### src/rtl/pe_dot_pkg.sv
// Shared types and constants for the PE dot-product driver.
package pe_dot_pkg;
   localparam int DATA_W = 16;
   localparam int FRAC_W = 13;

   // Q2.13 reference constants (1.0 and 0.5).
   localparam logic [DATA_W-1:0] ONE  = 16'h2000;
   localparam logic [DATA_W-1:0] HALF = 16'h1000;

   typedef enum logic [2:0] {
      IDLE     = 3'd0,
      ISSUE    = 3'd1,
      WAIT_MUL = 3'd2,
      WAIT_OUT = 3'd3,
      DONE     = 3'd4
   } state_t;
endpackage

### src/rtl/pe_dot_driver_if.sv
// Loader/PE/status bundle of the dot-product driver.
// master = the driver itself, slave = loader + PE + status consumer.
interface pe_dot_driver_if
   import pe_dot_pkg::*;
#(
   parameter int DEPTH = 8,
   parameter int AW    = $clog2(DEPTH)
);
   logic              I_LD_VLD;
   logic [DATA_W-1:0] I_LD_X;
   logic [DATA_W-1:0] I_LD_W;
   logic              I_CLR;
   logic              I_START;
   logic [AW:0]       I_LEN;
   logic              O_PE_X_VLD;
   logic [DATA_W-1:0] O_PE_X;
   logic              O_PE_W_VLD;
   logic [DATA_W-1:0] O_PE_W;
   logic              O_PE_D_VLD;
   logic [DATA_W-1:0] O_PE_D;
   logic              I_PE_MUL_DONE;
   logic              I_PE_OUT_VLD;
   logic [DATA_W-1:0] I_PE_OUT;
   logic              O_BUSY;
   logic              O_DONE;
   logic [DATA_W-1:0] O_SUM;
   logic              O_ERR;

   modport master (
      input  I_LD_VLD, I_LD_X, I_LD_W, I_CLR, I_START, I_LEN,
      input  I_PE_MUL_DONE, I_PE_OUT_VLD, I_PE_OUT,
      output O_PE_X_VLD, O_PE_X, O_PE_W_VLD, O_PE_W, O_PE_D_VLD, O_PE_D,
      output O_BUSY, O_DONE, O_SUM, O_ERR
   );

   modport slave (
      output I_LD_VLD, I_LD_X, I_LD_W, I_CLR, I_START, I_LEN,
      output I_PE_MUL_DONE, I_PE_OUT_VLD, I_PE_OUT,
      input  O_PE_X_VLD, O_PE_X, O_PE_W_VLD, O_PE_W, O_PE_D_VLD, O_PE_D,
      input  O_BUSY, O_DONE, O_SUM, O_ERR
   );
endinterface

### src/rtl/pe_dot_buf.sv
// (x, w) pair buffer: one write port, one registered read port with enable.
// The read register doubles as the PE X/W output register, so it is reset.
module pe_dot_buf
   import pe_dot_pkg::*;
#(
   parameter int DEPTH = 8,
   parameter int AW    = $clog2(DEPTH)
) (
   input  logic              i_clk,
   input  logic              i_rst,
   input  logic              i_we,
   input  logic [AW-1:0]     i_waddr,
   input  logic [DATA_W-1:0] i_x,
   input  logic [DATA_W-1:0] i_w,
   input  logic              i_re,
   input  logic [AW-1:0]     i_raddr,
   output logic [DATA_W-1:0] o_x,
   output logic [DATA_W-1:0] o_w
);
   logic [2*DATA_W-1:0] r_mem [DEPTH];
   logic [2*DATA_W-1:0] r_rd;

   // Store one pair per write strobe; contents survive runs.
   always_ff @(posedge i_clk) begin
      if (i_we) begin
         r_mem[i_waddr] <= {i_x, i_w};
      end
   end

   // Registered read, only refreshed when a new pair is about to be issued.
   always_ff @(posedge i_clk or posedge i_rst) begin
      if (i_rst) begin
         r_rd <= '0;
      end else if (i_re) begin
         r_rd <= r_mem[i_raddr];
      end
   end

   assign o_x = r_rd[2*DATA_W-1:DATA_W];
   assign o_w = r_rd[DATA_W-1:0];
endmodule

### src/rtl/pe_dot_driver.sv
// PE dot-product driver: buffers up to DEPTH (x, w) pairs, streams them one
// pair at a time into a single PE MAC and feeds each PE result back as the
// next partial sum. All outputs are registered.
module pe_dot_driver
   import pe_dot_pkg::*;
#(
   parameter int DEPTH   = 8,
   parameter int AW      = $clog2(DEPTH),
   parameter int TIMEOUT = 64
) (
   input  logic            I_CLK,
   input  logic            I_RST,
   pe_dot_driver_if.master bus
);
   localparam int TW = $clog2(TIMEOUT);
   localparam logic [AW:0]   L_DEPTH   = (AW+1)'(DEPTH);
   localparam logic [AW:0]   L_CNT_ONE = (AW+1)'(1);
   localparam logic [AW-1:0] L_IDX_ONE = AW'(1);
   localparam logic [TW-1:0] L_TMO_ONE = TW'(1);
   localparam logic [TW-1:0] L_TMO_MAX = TW'(TIMEOUT - 1);

   state_t            r_state, w_state_nxt;
   logic [AW:0]       r_cnt, w_cnt_nxt;
   logic [AW:0]       r_len, w_len_nxt;
   logic [AW-1:0]     r_idx, w_idx_nxt;
   logic [DATA_W-1:0] r_acc, w_acc_nxt;
   logic [TW-1:0]     r_tmo, w_tmo_nxt;
   logic              w_we, w_err, w_start_ok, w_last;
   logic              r_x_vld, r_d_vld, r_busy, r_done, r_err;
   logic [DATA_W-1:0] r_pe_d, r_sum;
   logic [DATA_W-1:0] w_buf_x, w_buf_w;

   assign w_start_ok = !bus.I_LD_VLD && !bus.I_CLR && (bus.I_LEN != '0) && (bus.I_LEN <= r_cnt);
   assign w_last     = (({1'b0, r_idx} + L_CNT_ONE) == r_len);

   // Next state, load/start arbitration, index, accumulator and timeout updates.
   always_comb begin
      w_state_nxt = r_state;
      w_cnt_nxt   = r_cnt;
      w_len_nxt   = r_len;
      w_idx_nxt   = r_idx;
      w_acc_nxt   = r_acc;
      w_tmo_nxt   = r_tmo;
      w_we        = 1'b0;
      w_err       = 1'b0;
      case (r_state)
         IDLE: begin
            if (bus.I_CLR) begin
               w_cnt_nxt = '0;
            end else if (bus.I_LD_VLD && (r_cnt < L_DEPTH)) begin
               w_we      = 1'b1;
               w_cnt_nxt = r_cnt + L_CNT_ONE;
            end else begin
               w_cnt_nxt = r_cnt;
            end
            if (bus.I_START && w_start_ok) begin
               w_len_nxt   = bus.I_LEN;
               w_idx_nxt   = '0;
               w_acc_nxt   = '0;
               w_state_nxt = ISSUE;
            end else if (bus.I_START) begin
               w_err = 1'b1;
            end else begin
               w_state_nxt = IDLE;
            end
         end
         ISSUE: begin
            w_state_nxt = WAIT_MUL;
            w_tmo_nxt   = '0;
         end
         WAIT_MUL: begin
            if (bus.I_PE_MUL_DONE) begin
               w_state_nxt = WAIT_OUT;
               w_tmo_nxt   = '0;
            end else if (r_tmo == L_TMO_MAX) begin
               w_err       = 1'b1;
               w_state_nxt = IDLE;
            end else begin
               w_tmo_nxt = r_tmo + L_TMO_ONE;
            end
         end
         WAIT_OUT: begin
            if (bus.I_PE_OUT_VLD) begin
               w_acc_nxt = bus.I_PE_OUT;
               if (w_last) begin
                  w_state_nxt = DONE;
               end else begin
                  w_idx_nxt   = r_idx + L_IDX_ONE;
                  w_state_nxt = ISSUE;
               end
            end else if (r_tmo == L_TMO_MAX) begin
               w_err       = 1'b1;
               w_state_nxt = IDLE;
            end else begin
               w_tmo_nxt = r_tmo + L_TMO_ONE;
            end
         end
         DONE: begin
            w_state_nxt = IDLE;
         end
         default: begin
            w_state_nxt = IDLE;
         end
      endcase
   end

   // State, datapath registers and registered outputs derived from the next state.
   always_ff @(posedge I_CLK or posedge I_RST) begin
      if (I_RST) begin
         r_state <= IDLE;
         r_cnt   <= '0;
         r_len   <= '0;
         r_idx   <= '0;
         r_acc   <= '0;
         r_tmo   <= '0;
         r_x_vld <= 1'b0;
         r_d_vld <= 1'b0;
         r_pe_d  <= '0;
         r_busy  <= 1'b0;
         r_done  <= 1'b0;
         r_sum   <= '0;
         r_err   <= 1'b0;
      end else begin
         r_state <= w_state_nxt;
         r_cnt   <= w_cnt_nxt;
         r_len   <= w_len_nxt;
         r_idx   <= w_idx_nxt;
         r_acc   <= w_acc_nxt;
         r_tmo   <= w_tmo_nxt;
         r_x_vld <= (w_state_nxt == ISSUE);
         r_d_vld <= (w_state_nxt == WAIT_MUL);
         if (r_state == ISSUE) begin
            r_pe_d <= r_acc;
         end
         r_busy  <= (w_state_nxt != IDLE);
         r_done  <= (w_state_nxt == DONE);
         if (w_state_nxt == DONE) begin
            r_sum <= w_acc_nxt;
         end
         r_err   <= w_err;
      end
   end

   // The read address is the next index, so data is ready in the ISSUE cycle.
   pe_dot_buf #(.DEPTH(DEPTH), .AW(AW)) u_buf (
      .i_clk   (I_CLK),
      .i_rst   (I_RST),
      .i_we    (w_we),
      .i_waddr (r_cnt[AW-1:0]),
      .i_x     (bus.I_LD_X),
      .i_w     (bus.I_LD_W),
      .i_re    (w_state_nxt == ISSUE),
      .i_raddr (w_idx_nxt),
      .o_x     (w_buf_x),
      .o_w     (w_buf_w)
   );

   assign bus.O_PE_X_VLD = r_x_vld;
   assign bus.O_PE_W_VLD = r_x_vld;
   assign bus.O_PE_X     = w_buf_x;
   assign bus.O_PE_W     = w_buf_w;
   assign bus.O_PE_D_VLD = r_d_vld;
   assign bus.O_PE_D     = r_pe_d;
   assign bus.O_BUSY     = r_busy;
   assign bus.O_DONE     = r_done;
   assign bus.O_SUM      = r_sum;
   assign bus.O_ERR      = r_err;
endmodule
### src/flat_wrapper.sv
// flat-port wrapper written by rule: the top's interface ports become plain ports
module pe_dot_driver_flat import pe_dot_pkg::*;
#(
   parameter int DEPTH   = 8,
   parameter int AW      = $clog2(DEPTH),
   parameter int TIMEOUT = 64
)
  (I_CLK, I_RST, bus_I_LD_VLD, bus_I_LD_X, bus_I_LD_W, bus_I_CLR, bus_I_START, bus_I_LEN, bus_I_PE_MUL_DONE, bus_I_PE_OUT_VLD, bus_I_PE_OUT, bus_O_PE_X_VLD, bus_O_PE_X, bus_O_PE_W_VLD, bus_O_PE_W, bus_O_PE_D_VLD, bus_O_PE_D, bus_O_BUSY, bus_O_DONE, bus_O_SUM, bus_O_ERR);
  pe_dot_driver_if #(.DEPTH(DEPTH), .AW(AW)) bus_i ();
  input  logic I_CLK;
  input  logic I_RST;
  input wire logic [$bits(bus_i.I_LD_VLD)-1:0] bus_I_LD_VLD;
  input wire logic [$bits(bus_i.I_LD_X)-1:0] bus_I_LD_X;
  input wire logic [$bits(bus_i.I_LD_W)-1:0] bus_I_LD_W;
  input wire logic [$bits(bus_i.I_CLR)-1:0] bus_I_CLR;
  input wire logic [$bits(bus_i.I_START)-1:0] bus_I_START;
  input wire logic [$bits(bus_i.I_LEN)-1:0] bus_I_LEN;
  input wire logic [$bits(bus_i.I_PE_MUL_DONE)-1:0] bus_I_PE_MUL_DONE;
  input wire logic [$bits(bus_i.I_PE_OUT_VLD)-1:0] bus_I_PE_OUT_VLD;
  input wire logic [$bits(bus_i.I_PE_OUT)-1:0] bus_I_PE_OUT;
  output wire logic [$bits(bus_i.O_PE_X_VLD)-1:0] bus_O_PE_X_VLD;
  output wire logic [$bits(bus_i.O_PE_X)-1:0] bus_O_PE_X;
  output wire logic [$bits(bus_i.O_PE_W_VLD)-1:0] bus_O_PE_W_VLD;
  output wire logic [$bits(bus_i.O_PE_W)-1:0] bus_O_PE_W;
  output wire logic [$bits(bus_i.O_PE_D_VLD)-1:0] bus_O_PE_D_VLD;
  output wire logic [$bits(bus_i.O_PE_D)-1:0] bus_O_PE_D;
  output wire logic [$bits(bus_i.O_BUSY)-1:0] bus_O_BUSY;
  output wire logic [$bits(bus_i.O_DONE)-1:0] bus_O_DONE;
  output wire logic [$bits(bus_i.O_SUM)-1:0] bus_O_SUM;
  output wire logic [$bits(bus_i.O_ERR)-1:0] bus_O_ERR;
  assign bus_i.I_LD_VLD = bus_I_LD_VLD;
  assign bus_i.I_LD_X = bus_I_LD_X;
  assign bus_i.I_LD_W = bus_I_LD_W;
  assign bus_i.I_CLR = bus_I_CLR;
  assign bus_i.I_START = bus_I_START;
  assign bus_i.I_LEN = bus_I_LEN;
  assign bus_i.I_PE_MUL_DONE = bus_I_PE_MUL_DONE;
  assign bus_i.I_PE_OUT_VLD = bus_I_PE_OUT_VLD;
  assign bus_i.I_PE_OUT = bus_I_PE_OUT;
  assign bus_O_PE_X_VLD = bus_i.O_PE_X_VLD;
  assign bus_O_PE_X = bus_i.O_PE_X;
  assign bus_O_PE_W_VLD = bus_i.O_PE_W_VLD;
  assign bus_O_PE_W = bus_i.O_PE_W;
  assign bus_O_PE_D_VLD = bus_i.O_PE_D_VLD;
  assign bus_O_PE_D = bus_i.O_PE_D;
  assign bus_O_BUSY = bus_i.O_BUSY;
  assign bus_O_DONE = bus_i.O_DONE;
  assign bus_O_SUM = bus_i.O_SUM;
  assign bus_O_ERR = bus_i.O_ERR;
  pe_dot_driver #(.DEPTH(DEPTH), .AW(AW), .TIMEOUT(TIMEOUT)) u_core (.I_CLK(I_CLK), .I_RST(I_RST), .bus(bus_i));
endmodule
### config.mk
export PLATFORM = ihp-sg13g2
export DESIGN_NAME = pe_dot_driver_flat
export DESIGN_NICKNAME = d
export VERILOG_FILES = /design/src/rtl/pe_dot_pkg.sv /design/src/rtl/pe_dot_driver_if.sv /design/src/rtl/pe_dot_buf.sv /design/src/rtl/pe_dot_driver.sv /design/src/flat_wrapper.sv
export SDC_FILE = /design/constraint.sdc
export NUM_CORES = 1
export LEC_CHECK = 0
export BUFFER_PORTS_ARGS = -buffer_cell sg13g2_buf_2
export CAP_MARGIN = 20
export CELL_PAD_IN_SITES_DETAIL_PLACEMENT = 0
export CELL_PAD_IN_SITES_GLOBAL_PLACEMENT = 2
export CORE_MARGIN = 25
export CORE_UTILIZATION = 43
export CTS_BUF_LIST = sg13g2_buf_8 sg13g2_buf_16
export DETAILED_ROUTE_END_ITERATION = 10
export PLACE_DENSITY = 0.82
export SLEW_MARGIN = 20
export SYNTH_ARGS = -nofsm -noshare
export SYNTH_HDL_FRONTEND = slang
export SYNTH_SLANG_ARGS = --single-unit
### constraint.sdc
create_clock -name I_CLK -period 3.2 [get_ports I_CLK]
set_input_delay 0.64 -clock I_CLK [delete_from_list [all_inputs] [get_ports I_CLK]]
set_output_delay 0.64 -clock I_CLK [all_outputs]
set_load 0.005 [all_outputs]
### ihp-sg13g2_excerpts/config.mk
# From ihp-sg13g2/config.mk (excerpt)
# A value set with ?= is a default, which the design's own settings replace.
export DONT_USE_CELLS += \
sg13g2_lgcp_1 \
sg13g2_sighold \
sg13g2_slgcp_1 \
sg13g2_dfrbp_2
export IO_PLACER_V ?= Metal2
export IO_PLACER_H ?= Metal3
export MIN_ROUTING_LAYER    ?= Metal2
export MAX_ROUTING_LAYER    ?= Metal5
### ihp-sg13g2_excerpts/tech.lef
# From ihp-sg13g2/lef/sg13g2_tech.lef (excerpt)
LAYER Metal1
  TYPE ROUTING ;
  DIRECTION HORIZONTAL ;
  PITCH 0.42 ;
  WIDTH 0.16 ;
END Metal1
LAYER Metal2
  TYPE ROUTING ;
  DIRECTION VERTICAL ;
  PITCH 0.48 ;
  WIDTH 0.20 ;
END Metal2
LAYER Metal3
  TYPE ROUTING ;
  DIRECTION HORIZONTAL ;
  PITCH 0.42 ;
  WIDTH 0.20 ;
END Metal3
LAYER Metal4
  TYPE ROUTING ;
  DIRECTION VERTICAL ;
  PITCH 0.48 ;
  WIDTH 0.20 ;
END Metal4
LAYER Metal5
  TYPE ROUTING ;
  DIRECTION HORIZONTAL ;
  PITCH 0.42 ;
  WIDTH 0.20 ;
END Metal5
# From ihp-sg13g2/lef/sg13g2_stdcell.lef (excerpt)
SITE CoreSite
  CLASS CORE ;
  SIZE 0.48 BY 3.78 ;
END CoreSite
### ihp-sg13g2_excerpts/setRC.tcl
# From ihp-sg13g2/setRC.tcl (excerpt)
# Resistance in kohm and capacitance in pF, per um of wire. Final timing uses extracted values instead.
set_layer_rc -layer Metal2 -resistance 2.53519E-03 -capacitance 1.69121E-04
set_layer_rc -layer Metal3 -resistance 1.54329E-03 -capacitance 1.82832E-04
set_layer_rc -layer Metal4 -resistance 6.31424E-04 -capacitance 1.66454E-04
set_layer_rc -layer Metal5 -resistance 6.84051E-04 -capacitance 8.57431E-05
set_wire_rc -signal -resistance 2.07259E-03 -capacitance 1.73072E-04
set_wire_rc -clock -resistance 2.48603E-03 -capacitance 1.44812E-04
### ihp-sg13g2_excerpts/cells.lib
/* An excerpt, not the whole library; the values are those that the flow read. It holds, for a
   selection of cell families, the type with the most instances after synthesis of the first run.
   Some cells of the worst setup path after layout of the first run are included. Some of that
   path's arcs have their delay table, in full. Where several tables fit an arc's edges, the slowest
   sets its delay; tables that set no delay on this path are left out. Further tables are examples,
   with their first few index points only. Other cells, attributes and tables are omitted. */
/* ihp-sg13g2/lib/sg13g2_stdcell_typ_1p20V_25C.lib */
library (sg13g2_stdcell_typ_1p20V_25C) {
  delay_model : table_lookup;
  capacitive_load_unit (1,pf);
  leakage_power_unit : "1pW";
  time_unit : "1ns";
  voltage_unit : "1V";
  nom_temperature : 25;
  nom_voltage : 1.2;
  operating_conditions (sg13g2_stdcell_typ_1p20V_25C) {
    process : 1;
    temperature : 25;
    voltage : 1.2;
  }
  lu_table_template (TIMING_DELAY_7x7ds1) {
    variable_1 : input_net_transition;
    variable_2 : total_output_net_capacitance;
  }
  power_lut_template (passive_POWER_7x1ds1) {
    variable_1 : input_transition_time;
  }
  cell (sg13g2_a21oi_1) {
    area : 9.072;
    cell_leakage_power : 114.477;
    pin (Y) {
      direction : "output";
      function : "!((A1*A2)+B1)";
    }
    pin (A1) {
      direction : "input";
      capacitance : 0.00301392;
    }
    pin (A2) {
      direction : "input";
      capacitance : 0.00304949;
    }
    pin (B1) {
      direction : "input";
      capacitance : 0.00287829;
    }
  }
  cell (sg13g2_a22oi_1) {
    area : 10.8486;
    pin (Y) {
      direction : "output";
      function : "!((A1*A2)+(B1*B2))";
      timing () {
        related_pin : "A2";
        timing_sense : negative_unate;
        timing_type : combinational;
        when : "(A1 * B1)";
        cell_rise (TIMING_DELAY_7x7ds1) {
          index_1 ("0.0186, 0.0966, 0.174, 0.3294, 0.6408, 1.263, 2.5074");
          index_2 ("0.001, 0.0234, 0.039, 0.0648, 0.108, 0.18, 0.3");
          values ( \
            "0.0613914, 0.19217, 0.281642, 0.430346, 0.678371, 1.09188, 1.78201", \
            "0.0914372, 0.225951, 0.315976, 0.46448, 0.713476, 1.12657, 1.81727", \
            "0.110246, 0.254308, 0.345001, 0.493732, 0.742196, 1.15669, 1.84546", \
            "0.135567, 0.304329, 0.400462, 0.552075, 0.801306, 1.21529, 1.90483", \
            "0.166234, 0.383976, 0.495571, 0.660718, 0.918833, 1.33579, 2.02576", \
            "0.19977, 0.497113, 0.636707, 0.833165, 1.12242, 1.56313, 2.26241", \
            "0.24372, 0.647254, 0.836079, 1.09066, 1.4424, 1.95054, 2.70573" \
          );
        }
      }
    }
    pin (A1) {
      direction : "input";
      capacitance : 0.00310361;
    }
    pin (A2) {
      direction : "input";
      capacitance : 0.00309569;
    }
    pin (B1) {
      direction : "input";
      capacitance : 0.00303787;
    }
    pin (B2) {
      direction : "input";
      capacitance : 0.00301539;
    }
  }
  cell (sg13g2_and3_1) {
    area : 12.7008;
    cell_leakage_power : 146.662;
    pin (X) {
      direction : "output";
      function : "(A*B*C)";
    }
    pin (A) {
      direction : "input";
      capacitance : 0.00253572;
    }
    pin (B) {
      direction : "input";
      capacitance : 0.00251441;
    }
    pin (C) {
      direction : "input";
      capacitance : 0.00252248;
    }
  }
  cell (sg13g2_dfrbpq_1) {
    area : 48.9888;
    cell_leakage_power : 510.516;
    pin (Q) {
      direction : "output";
      function : "IQ";
    }
    pin (CLK) {
      direction : "input";
      capacitance : 0.00276968;
      internal_power () {
        rise_power (passive_POWER_7x1ds1) {
          index_1 ("0.0186, 0.0966, 0.174");
          values ( \
            "0.0110468, 0.0106605, 0.0106869" \
          );
        }
      }
    }
    pin (D) {
      direction : "input";
      capacitance : 0.00141962;
    }
    pin (RESET_B) {
      direction : "input";
      capacitance : 0.00508666;
    }
    ff (IQ,IQN) {
      clear : "RESET_B'";
      clocked_on : "CLK";
      next_state : "D";
    }
  }
  cell (sg13g2_inv_1) {
    area : 5.4432;
    cell_leakage_power : 63.0032;
    pin (Y) {
      direction : "output";
      function : "!(A)";
    }
    pin (A) {
      direction : "input";
      capacitance : 0.00286745;
    }
  }
  cell (sg13g2_mux2_1) {
    area : 18.144;
    cell_leakage_power : 246.339;
    pin (X) {
      direction : "output";
      function : "(!S*A0)+(S*A1)";
    }
    pin (A0) {
      direction : "input";
      capacitance : 0.00278055;
    }
    pin (A1) {
      direction : "input";
      capacitance : 0.00288461;
    }
    pin (S) {
      direction : "input";
      capacitance : 0.00505031;
    }
  }
  cell (sg13g2_nor4_2) {
    area : 21.7728;
    pin (Y) {
      direction : "output";
      function : "!(A+B+C+D)";
      timing () {
        related_pin : "B";
        timing_sense : negative_unate;
        timing_type : combinational;
        cell_rise (TIMING_DELAY_7x7ds1) {
          index_1 ("0.0186, 0.0966, 0.174, 0.3294, 0.6408, 1.263, 2.5074");
          index_2 ("0.001, 0.0468, 0.078, 0.1296, 0.216, 0.36, 0.6");
          values ( \
            "0.106402, 0.381209, 0.565723, 0.870422, 1.38039, 2.23012, 3.64633", \
            "0.131772, 0.407908, 0.592791, 0.898184, 1.40872, 2.25888, 3.6756", \
            "0.148284, 0.429142, 0.614416, 0.91995, 1.43094, 2.28123, 3.69725", \
            "0.171035, 0.469407, 0.655678, 0.961455, 1.47611, 2.32276, 3.73989", \
            "0.198486, 0.541047, 0.735455, 1.04524, 1.55715, 2.40812, 3.82583", \
            "0.229612, 0.652975, 0.869757, 1.19948, 1.724, 2.5772, 3.99471", \
            "0.283305, 0.82364, 1.08197, 1.45514, 2.02385, 2.90841, 4.33699" \
          );
        }
      }
    }
    pin (A) {
      direction : "input";
      capacitance : 0.00575888;
    }
    pin (B) {
      direction : "input";
      capacitance : 0.00571716;
    }
    pin (C) {
      direction : "input";
      capacitance : 0.00567206;
    }
    pin (D) {
      direction : "input";
      capacitance : 0.00553397;
    }
  }
}
Cells and area after synthesis of the first run, for the excerpt's cell types
{"cell": "dfrbpq_1", "n": 360, "area_um2": 17636.0}
{"cell": "mux2_1", "n": 244, "area_um2": 4427.1}
{"cell": "and3_1", "n": 129, "area_um2": 1638.4}
{"cell": "inv_1", "n": 125, "area_um2": 680.4}
{"cell": "a21oi_1", "n": 122, "area_um2": 1106.8}
{"cell": "nor4_2", "n": 30, "area_um2": 653.2}
{"cell": "a22oi_1", "n": 19, "area_um2": 206.1}
{"cell": "types not in the excerpt (27)", "n": 563, "area_um2": 5138.4}
{"cell": "all cells", "n": 1592, "area_um2": 31486.4}

Worst setup path after layout of the first run, arc by arc
With extracted wires. A load is pins plus wire; the timer also models wire resistance, so a delay can differ from the table's value at that load.
{"block": "layout_path_start", "path_type": "register to register", "launch_clock_arrival_ns": 0.3370}
{"cell": "dfrbpq_1", "pins": "CLK->Q", "edge_in_out": "rise->rise", "input_wire_delay_ns": 0.0000, "input_slew_ns": 0.0275, "output_load_pF": 0.0202, "cell_delay_ns": 0.2165, "t_out_ns": 0.5535}
{"cell": "and4_1", "pins": "B->X", "edge_in_out": "rise->rise", "input_wire_delay_ns": 0.0002, "input_slew_ns": 0.0894, "output_load_pF": 0.0179, "cell_delay_ns": 0.2170, "t_out_ns": 0.7706}
{"cell": "nand3_1", "pins": "C->Y", "edge_in_out": "rise->fall", "input_wire_delay_ns": 0.0003, "input_slew_ns": 0.0954, "output_load_pF": 0.0361, "cell_delay_ns": 0.2988, "t_out_ns": 1.0697}
{"cell": "nor3_1", "pins": "C->Y", "edge_in_out": "fall->rise", "input_wire_delay_ns": 0.0005, "input_slew_ns": 0.3104, "output_load_pF": 0.0034, "cell_delay_ns": 0.1435, "t_out_ns": 1.2137}
{"cell": "nor3_1", "pins": "C->Y", "edge_in_out": "rise->fall", "input_wire_delay_ns": 0.0000, "input_slew_ns": 0.1259, "output_load_pF": 0.0178, "cell_delay_ns": 0.1120, "t_out_ns": 1.3258}
{"cell": "a22oi_1", "pins": "A2->Y", "edge_in_out": "fall->rise", "input_wire_delay_ns": 0.0004, "input_slew_ns": 0.0834, "output_load_pF": 0.0055, "cell_delay_ns": 0.1131, "t_out_ns": 1.4392}
{"cell": "buf_4", "pins": "A->X", "edge_in_out": "rise->rise", "input_wire_delay_ns": 0.0000, "input_slew_ns": 0.0850, "output_load_pF": 0.0493, "cell_delay_ns": 0.1458, "t_out_ns": 1.5851}
{"cell": "buf_2", "pins": "A->X", "edge_in_out": "rise->rise", "input_wire_delay_ns": 0.0006, "input_slew_ns": 0.0652, "output_load_pF": 0.0599, "cell_delay_ns": 0.1658, "t_out_ns": 1.7515}
{"cell": "buf_1", "pins": "A->X", "edge_in_out": "rise->rise", "input_wire_delay_ns": 0.0018, "input_slew_ns": 0.1287, "output_load_pF": 0.0306, "cell_delay_ns": 0.1781, "t_out_ns": 1.9315}
{"cell": "buf_1", "pins": "A->X", "edge_in_out": "rise->rise", "input_wire_delay_ns": 0.0000, "input_slew_ns": 0.1311, "output_load_pF": 0.0286, "cell_delay_ns": 0.1730, "t_out_ns": 2.1045}
{"cell": "buf_1", "pins": "A->X", "edge_in_out": "rise->rise", "input_wire_delay_ns": 0.0004, "input_slew_ns": 0.1227, "output_load_pF": 0.0353, "cell_delay_ns": 0.1894, "t_out_ns": 2.2943}
{"cell": "and3_1", "pins": "C->X", "edge_in_out": "rise->rise", "input_wire_delay_ns": 0.0001, "input_slew_ns": 0.1497, "output_load_pF": 0.0038, "cell_delay_ns": 0.1557, "t_out_ns": 2.4501}
{"cell": "nor3_1", "pins": "B->Y", "edge_in_out": "rise->fall", "input_wire_delay_ns": 0.0000, "input_slew_ns": 0.0367, "output_load_pF": 0.0077, "cell_delay_ns": 0.0499, "t_out_ns": 2.5000}
{"cell": "nor4_2", "pins": "B->Y", "edge_in_out": "fall->rise", "input_wire_delay_ns": 0.0001, "input_slew_ns": 0.0504, "output_load_pF": 0.0116, "cell_delay_ns": 0.1804, "t_out_ns": 2.6804}
{"cell": "mux2_1", "pins": "A1->X", "edge_in_out": "rise->rise", "input_wire_delay_ns": 0.0002, "input_slew_ns": 0.1583, "output_load_pF": 0.0019, "cell_delay_ns": 0.1277, "t_out_ns": 2.8084}
{"block": "layout_path_end", "arrival_time_ns": 2.8084, "required_time_ns": 3.4123, "slack_ns": 0.6040}

==> results.yml, run 1 <==
outcome:
  status: "complete, no violations"
worst_setup_path:
  cp_top_family: "simple AND/OR/NAND/NOR gates"
  max_stage_delay_ns: 0.30
  cp-end-kind: "register"
  critPathKind: "register to register"
  critPathSlowestCell: "nand3_1"
  cp.required_ns: 3.41
  worst-r2r-cell-count: 14
  path_buf_inv: 5
  cp.depth: 14
  path_max_fanout: 8
  cp-start-kind: "register"
  arrival_ns: 2.81
  path_cells: "and4_1, nand3_1, nor3_1, nor3_1, a22oi_1, buf_4, buf_2, buf_1, buf_1, buf_1, and3_1, nor3_1, nor4_2, mux2_1"
power:
  p_seq_share_pct: 50.3
  ir_drop_uv: 5318
  finalPower_mw: 15.92
  p_sw_mw: 4.057
  power.internal_mw: 11.86
  pwr_density_cell_nw_per_um2: 430.1
  clock_power_share_pct: 23.2
  p_sw_share_pct: 25.48
  leakage_nw: 2434
  p_comb_share_pct: 26.5
floorplan:
  rows: 71
  tap-cell-count: 0
  fp.dieArea_sq_um: 102800
  core_area_sq_um: 72400
  die_x_um: 320.6
  pin_count: 129
  floorplan.initialDensity_pct: 43.49
  die_y_um: 320.6
clock_tree:
  tritoncts: "built"
  h-tree-depth: 3
  post_cts_resized: 0
  cts.clk_slew.worst_paths_ns: 0.03
  clk_path_buf_depth: 3
  clock_latency_ns: 0.34
  cts_made_buffers: 54
  root_buffer: "buf_8"
  cts_setup_buffers: 0
  postCtsHoldBufs: 0
  cts.sinks: 360
timing:
  fmax_mhz: 385.2
  worstMarginPinSlew_ns: 0.8483
  final-hold-violation-count: 0
  drv_slew: 0
  fin_hold_ws_ns: 0.3000
  timing.final.crit_share_pct: 81.13
  finalClockSkew_ns: 0.01121
  fin_ws_ns: 0.6040
  fin_crit_ns: 2.596
  setup_viol: 0
  relSlewSlack_pct: 66.17
  rsz0062_at_grt: "false"
  drv_fanout: 0
  setup_tns_ns: 0
synth:
  synth_top_area_share_pct: 56.01
  synth-seq-cells: 360
  synth_common_cells: "dfrbpq_1 (360), mux2_1 (244), and3_1 (129)"
  synth.area.top_cells: "dfrbpq_1 (56%), mux2_1 (14%), and3_1 (5.2%)"
  synth_area_sq_um: 31490
  yosys.area.top_type: "dfrbpq_1"
  yosysMostFrequentCell: "dfrbpq_1"
  syn_area_per_cell_sq_um: 19.78
  yosys_warnings: 1
  synth_ff_type: "dfrbpq_1"
  ys_types: 34
  synthCells: 1592
  synth_seq_area_share_pct: 56.01
finish:
  final-instance-count-excl-fill: 2065
  final_nets: 2123
  synthToLayoutAreaGrowth_pct: 17.60
  diodes: 0
  final_layout_size_suffix_gt1_share_pct: 12.11
place:
  dp.cells: 2008
  gp_congestion: 0.5137
  dp.final_hpwl_mm: 46.54
  preCtsSetupSlack_ns: 0.3862
  buffer_ports.inserted: 128
detailed_routing:
  drt_iter0_drc: 552
  wire_per_inst_um: 30.32
  drc: 0
  dr.pass1.iters: 5
  ant_nets: 0
  routed_wl_mm: 62.61
  vias: 12220
  viasPerCell: 5.920
global_route:
  antenna_found_initial: 0
  grt_pass1_vias: 12860
  grt_usage_pct: 7.859
  grt_max_degree: 9
  grt_overflow: 0
  grt_pass1_wl_mm: 93.68
worst_hold_path:
  min_path_cells: 2
  hp-class: "register to register"
job:
  max_cap_violations: 0
## worst reg2reg max path, stage by stage (launching register included)
cell and delay [ns]:
dfrbpq_1 0.22, and4_1 0.22, nand3_1 0.30, nor3_1 0.14, nor3_1 0.11, a22oi_1 0.11
buf_4 0.15, buf_2 0.17, buf_1 0.18, buf_1 0.17, buf_1 0.19, and3_1 0.16
nor3_1 0.05, nor4_2 0.18, mux2_1 0.13
## cells by family (layout without fill, tap and decap cells)
logic type / Yosys count / count (layout) / synth area share (%)
mux: 244 / 244 / 14.06
xor+xnor: 3 / 3 / 0.1383
compound gates: 265 / 265 / 8.515
simple gates: 423 / 423 / 14.39
other cells: 1 / 256 / 0.02305
flops: 360 / 360 / 56.01
buf+inv: 296 / 514 / 6.857
## per-stage QoR
step	utilization, %	cell area (sq um)
finish	51.15	37030
global route	51.15	37030
CTS	51.15	37030
detailed placement	47.84	34640
global placement	47.84	34640
floorplan	-	33340
## layout make-up
class	instances	area [sq um]
fill	3969	35370
sequential	360	17640
multi-input combinational	935	11680
timing repair buffer	331	2762
clock buffer	57	2390
tie	256	1858
inverter	126	698.5
## flip-flops by register name, summed over array words and instances (netlist names), 2 cells and up
name / count
u_core.r_idx: 3
u_core.r_state: 2
u_core.r_tmo: 6
u_core.r_acc: 16
u_core.bus.O_SUM: 16
u_core.r_cnt: 4
u_core.u_buf.r_rd: 32
u_core.r_len: 4
u_core.u_buf.r_mem: 256
u_core.bus.O_PE_D: 16
## worst paths after layout
check / from / to / slack (ns)
worst max-delay path: u_core.r_tmo[0] / u_core.u_buf.r_rd[31] / 0.60
worst min-delay path: u_core.u_buf.r_mem[5][15] / u_core.u_buf.r_mem[5][15] / 0.30
worst max register to register: u_core.r_tmo[0] / u_core.u_buf.r_rd[31] / 0.60
worst min register to register: u_core.u_buf.r_mem[5][15] / u_core.u_buf.r_mem[5][15] / 0.30
max in group asynchronous: I_RST / u_core.r_len[0] / 1.72
min in group asynchronous: I_RST / u_core.bus.O_PE_W_VLD / 0.77
## power groups by stage
stage          logic (mW)  clock network, mW  registers (mW)
3_5_place_dp         4.23                  0            8.06
3_3_place_gp         4.16                  0            8.05
2_1_floorplan        3.01                  0            7.91
6_report             4.23               3.69            8.00
5_1_grt              4.68               3.90            8.10
4_1_cts              4.26               3.72            8.02
## routing by layer
metal / up-vias / global-route usage [%] / wire, um
Metal1: 6518 / - / -
Metal2: 5538 / 18.38 / 31770
Metal3: 166 / 13.44 / 29820
Metal4: 2 / 0.07441 / 1024
Metal5: - / 0 / 5
## cells in the final DEF (no fill, tap or decap)
master      n
or2_1       4
nand3b_1    2
nand2_1    83
a21o_1     10
a221oi_1   36
o21ai_1    76
a21oi_1   122
inv_8       1
and2_1      5
nor4_1      4
tiehi     256
buf_8      13
buf_2     150
and4_1      2
a21oi_2     1
a22oi_1    19
nor2_1     32
mux2_1    244
buf_4       3
and3_1    129
a21o_2      1
nor4_2     30
or3_1       1
inv_1     125
xor2_1      1
buf_1     174
nor2b_1    10
dfrbpq_1  360
nor3_1    104
nand2b_1    3
buf_16     48
xnor2_1     2
nand3_1     9
nand4_1     2
nor3_2      3
Power figures use the tool's default switching activity.
==> inputs of run 2 (changes only) <==
Clock period 3.2 ns to 2.45 ns, I/O delays scaled along.
==> run 2 against run 1 <==
Effect of this change:
- final area rose by 1.2%
- hold slack hardly changed
- final cell count is 1.2% higher
- clock skew fell by 0.0033 ns
- die area is the same
- critical path type unchanged
- critical endpoint is now u_core.u_buf.r_rd[21]
- highest routed layer is now Metal4
==> results.yml, run 2 (synthesis gave the netlist of run 1 again) <==
worst_setup_path:
  cp-end-kind: "register"
  cp.required_ns: 2.66
  worst-r2r-cell-count: 12
  cp-start-kind: "register"
  timing.rr.start: "u_core.r_tmo[0]"
  crit_start: "u_core.r_tmo[0]"
  arrival_ns: 2.41
  critPathKind: "register to register"
  path_max_fanout: 8
global_route:
  grt_overflow: 0
  grt_max_degree: 9
  grt_usage_pct: 7.884
  grt_pass1_wl_mm: 94.71
  grt_pass1_vias: 13040
  antenna_found_initial: 0
detailed_routing:
  viasPerCell: 5.874
  dr.pass1.iters: 4
  drt_iter0_drc: 570
  drc: 0
  ant_nets: 0
  wire_per_inst_um: 29.96
  routed_wl_mm: 62.62
  vias: 12280
clock_tree:
  tritoncts: "built"
  clk_path_buf_depth: 3
  root_buffer: "buf_8"
  cts.sinks: 360
  cts_made_buffers: 54
  h-tree-depth: 3
  cts_setup_buffers: 0
  cts.clk_slew.worst_paths_ns: 0.03
  clock_latency_ns: 0.33
place:
  buffer_ports.inserted: 128
  dp.cells: 2033
  gp_congestion: 0.5133
  dp.final_hpwl_mm: 46.94
timing:
  relSlewSlack_pct: 77.88
  fin_crit_ns: 2.196
  final-hold-violation-count: 0
  timing.final.crit_share_pct: 89.63
  fin_hold_ws_ns: 0.2999
  drv_fanout: 0
  finalClockSkew_ns: 0.007886
  worstMarginPinSlew_ns: 0.5546
  setup_viol: 0
  fmax_mhz: 455.4
  rsz0062_at_grt: "false"
  drv_slew: 0
outcome:
  status: "complete, no violations"
floorplan:
  pin_count: 129
  tap-cell-count: 0
  core_area_sq_um: 72400
  fp.dieArea_sq_um: 102800
  die_y_um: 320.6
  rows: 71
  die_x_um: 320.6
  floorplan.initialDensity_pct: 43.49
finish:
  final_cell_mix: "dfrbpq_1 (360), tiehi (256), mux2_1 (244)"
  top_register: "u_core.u_buf.r_mem"
  synthToLayoutAreaGrowth_pct: 19.04
  final_layout_size_suffix_gt1_share_pct: 14.02
  final-instance-count-excl-fill: 2090
  final_nets: 2148
  largest_registers: "u_core.u_buf.r_mem (256), u_core.u_buf.r_rd (32)"
  final_common_cell: "dfrbpq_1"
  diodes: 0
  largest_reg_flops: 256
power:
  ir_drop_uv: 8435
  pwr_density_cell_nw_per_um2: 562.1
  finalPower_mw: 21.07
  leakage_nw: 2407
worst_hold_path:
  hp-class: "register to register"
  hp-start: "u_core.u_buf.r_mem[7][9]"
  min_path_cells: 2
job:
  max_cap_violations: 0
[run 2: path summary, 6_finish.rpt]
check | end | slack (ns)
worst max register to register | u_core.u_buf.r_rd[21] | 0.25
min in group asynchronous | u_core.r_acc[11] | 0.45
worst min-delay path | u_core.u_buf.r_mem[7][9] | 0.30
worst max-delay path | u_core.u_buf.r_rd[21] | 0.25
worst min register to register | u_core.u_buf.r_mem[7][9] | 0.30
max in group asynchronous | u_core.u_buf.r_rd[5] | 1.40
[run 2: worst max-delay path, cell delays in order (launching register included)]
cell	delay (ns)
dfrbpq_1	0.21
and4_1	0.22
nand3_1	0.20
nor3_1	0.12
nor3_1	0.10
a22oi_1	0.11
buf_4	0.17
buf_8	0.11
nand2_2	0.15
buf_2	0.18
a221oi_1	0.30
nor4_2	0.10
mux2_1	0.12
[run 2: timing repair]
item                                    4_1_cts  5_1_grt
hold buffers                                  0        0
gates resized for setup                       0        2
endpoints found under the setup margin        0        6
[run 2: area by class of cell]
class,count,area (sq um)
Multi-Input combinational cell,935,11690
Clock buffer,57,2390
Tie cell,256,1858
Sequential cell,360,17640
Timing Repair Buffer,356,3206
Inverter,126,700.4
Fill cell,3990,34920
[run 2: per-stage QoR]
stage	utilization, %	setup TNS, ns	worst slack, ns	cell area [sq um]
after floorplan	-	0	0.4237	33340
after global placement	48.46	0	0.02212	35090
after detailed placement	48.46	-0.01293	-0.01293	35090
after CTS	51.76	0	0.1226	37470
after global routing	51.77	0	0.04932	37480
final	51.77	0	0.2541	37480
[run 2: power by group]
part	internal, mW	switching, mW
combinational	2.74	3.06
clock	3.10	1.69
sequential	9.91	0.557
total	15.8	5.31
[run 2: per-layer routing]
| metal | vias up | GRT usage, % | wire length [um] |
|---|---|---|---|
| Metal1 | 6572 | - | - |
| Metal2 | 5571 | 18.30 | 32110 |
| Metal3 | 134 | 13.65 | 29810 |
| Metal4 | 0 | 0 | 699 |
| Metal5 | - | 0 | 0 |
==> inputs of run 3 (changes only) <==
Settings changed: RECOVER_POWER set to 25.
==> run 3 against run 2 <==
Effect of this change:
- sequential share of layout area rose by 0.073 points
- largest cell class unchanged
- critical path type unchanged
- sequential cell count did not move
- setup slack improved by 0.0074 ns
- highest routed layer unchanged
==> results.yml, run 3 (synthesis gave the netlist of run 1 again) <==
global_route:
  grt_max_degree: 9
  grt_usage_pct: 7.884
  grt_overflow: 0
  antenna_found_initial: 0
  grt_pass1_wl_mm: 94.71
  grt_pass1_vias: 13040
worst_setup_path:
  crit_start: "u_core.r_tmo[0]"
  critPathKind: "register to register"
  arrival_ns: 2.40
  timing.rr.start: "u_core.r_tmo[0]"
  cp-start-kind: "register"
  path_max_fanout: 8
  cp-end-kind: "register"
  cp.required_ns: 2.66
detailed_routing:
  viasPerCell: 5.871
  highest_layer: "Metal4"
  drc: 0
  vias: 12270
  ant_nets: 0
  routed_wl_mm: 62.50
  wl_metal3_mm: 29.78
  metal4_length_um: 706
  drt_iter0_drc: 524
  drt-metal2-wl_mm: 32.01
  wire_per_inst_um: 29.90
  dr.pass1.iters: 4
floorplan:
  die_y_um: 320.6
  fp.dieArea_sq_um: 102800
  tap-cell-count: 0
  floorplan.initialDensity_pct: 43.49
  die_x_um: 320.6
  pin_count: 129
  rows: 71
  core_area_sq_um: 72400
finish:
  diodes: 0
  synthToLayoutAreaGrowth_pct: 18.85
  regArea_sq_um: 17640
  final_core_util_pct: 51.69
  largest_reg_flops: 256
  final_cell_mix: "dfrbpq_1 (360), tiehi (256), mux2_1 (244)"
  final-instance-count-excl-fill: 2090
  finalInstanceArea_sq_um: 37420
  final_nets: 2148
  fill_cells: 3999
  final_layout_size_suffix_gt1_share_pct: 12.63
  largest_registers: "u_core.u_buf.r_mem (256), u_core.u_buf.r_rd (32)"
  top_register: "u_core.u_buf.r_mem"
  final_common_cell: "dfrbpq_1"
  multi_input_comb_area_sq_um: 11680
place:
  dpl_cell_area_sq_um: 35090
  buffer_ports.inserted: 128
  dp.cells: 2033
  dp.final_hpwl_mm: 46.94
  gp_congestion: 0.5133
clock_tree:
  cts.sinks: 360
  postCtsHoldBufs: 0
  clk_path_buf_depth: 3
  tritoncts: "built"
  cts_made_buffers: 54
  cts.clk_slew.worst_paths_ns: 0.03
  h-tree-depth: 3
  root_buffer: "buf_8"
  clock_latency_ns: 0.33
timing:
  finalClockSkew_ns: 0.008410
  drv_slew: 0
  final-hold-violation-count: 0
  timing.final.crit_share_pct: 89.33
  rsz0062_at_grt: "false"
  drv_fanout: 0
  setup_viol: 0
  relSlewSlack_pct: 77.93
  fmax_mhz: 456.9
  worstMarginPinSlew_ns: 0.5535
  fin_crit_ns: 2.189
power:
  pwr_density_cell_nw_per_um2: 561.9
  ir_drop_uv: 8438
  leakage_nw: 2408
job:
  max_cap_violations: 0
outcome:
  status: "complete, no violations"
worst_hold_path:
  hp-start: "u_core.u_buf.r_mem[7][9]"
  hp-class: "register to register"
## run 3: per-layer routing
layer | up-vias | track usage [%]
Metal5 | - | 0
Metal4 | 0 | 0
Metal3 | 142 | 13.65
Metal2 | 5553 | 18.30
Metal1 | 6575 | -
## run 3: through the flow
stage / TNS [ns] / total power, mW / setup WS, ns / hold WS, ns
2_1_floorplan: 0 / 14.25 / 0.4237 / 0.2725
3_5_place_dp: -0.01293 / 16.35 / -0.01293 / 0.2947
6_report: 0 / 21.03 / 0.2615 / 0.2999
3_3_place_gp: 0 / 16.25 / 0.02212 / 0.2904
4_1_cts: 0 / 21.17 / 0.1226 / 0.3035
5_1_grt: 0 / 22.03 / 0.04932 / 0.3172
## run 3: critical path: stages, from the launching register on
cell and delay [ns]:
dfrbpq_1 0.21, and4_1 0.22, nand3_1 0.19, nor3_1 0.12, nor3_1 0.10, a22oi_1 0.11
buf_4 0.17, buf_8 0.11, nand2_2 0.15, buf_2 0.18, a221oi_1 0.30, nor4_2 0.10
mux2_1 0.12
## run 3: final cells by class
class / count / share of cell area, %
Clock buffer: 57 / 6.385
Inverter: 126 / 1.867
Multi-Input combinational cell: 935 / 31.22
Sequential cell: 360 / 47.13
Tie cell: 256 / 4.965
Timing Repair Buffer: 356 / 8.436
## run 3: power by group
group | internal, mW | switching, mW
clock | 3.10 | 1.69
combinational | 2.70 | 3.07
sequential | 9.91 | 0.551
## run 3: path summary, 6_finish.rpt
path	endpoint	cells after the start	slack (ns)
setup / recovery	u_core.u_buf.r_rd[21]	12	0.26
hold / removal	u_core.u_buf.r_mem[7][9]	2	0.30
setup reg to reg	u_core.u_buf.r_rd[21]	12	0.26
hold reg to reg	u_core.u_buf.r_mem[7][9]	2	0.30
max in group asynchronous	u_core.u_buf.r_rd[22]	4	1.23
min in group asynchronous	u_core.r_acc[11]	2	0.55
## run 3: timing repair
action                     4_1_cts  5_1_grt
setup endpoints to repair        0        6
setup buffers                    0        0
gates resized for setup          0        2
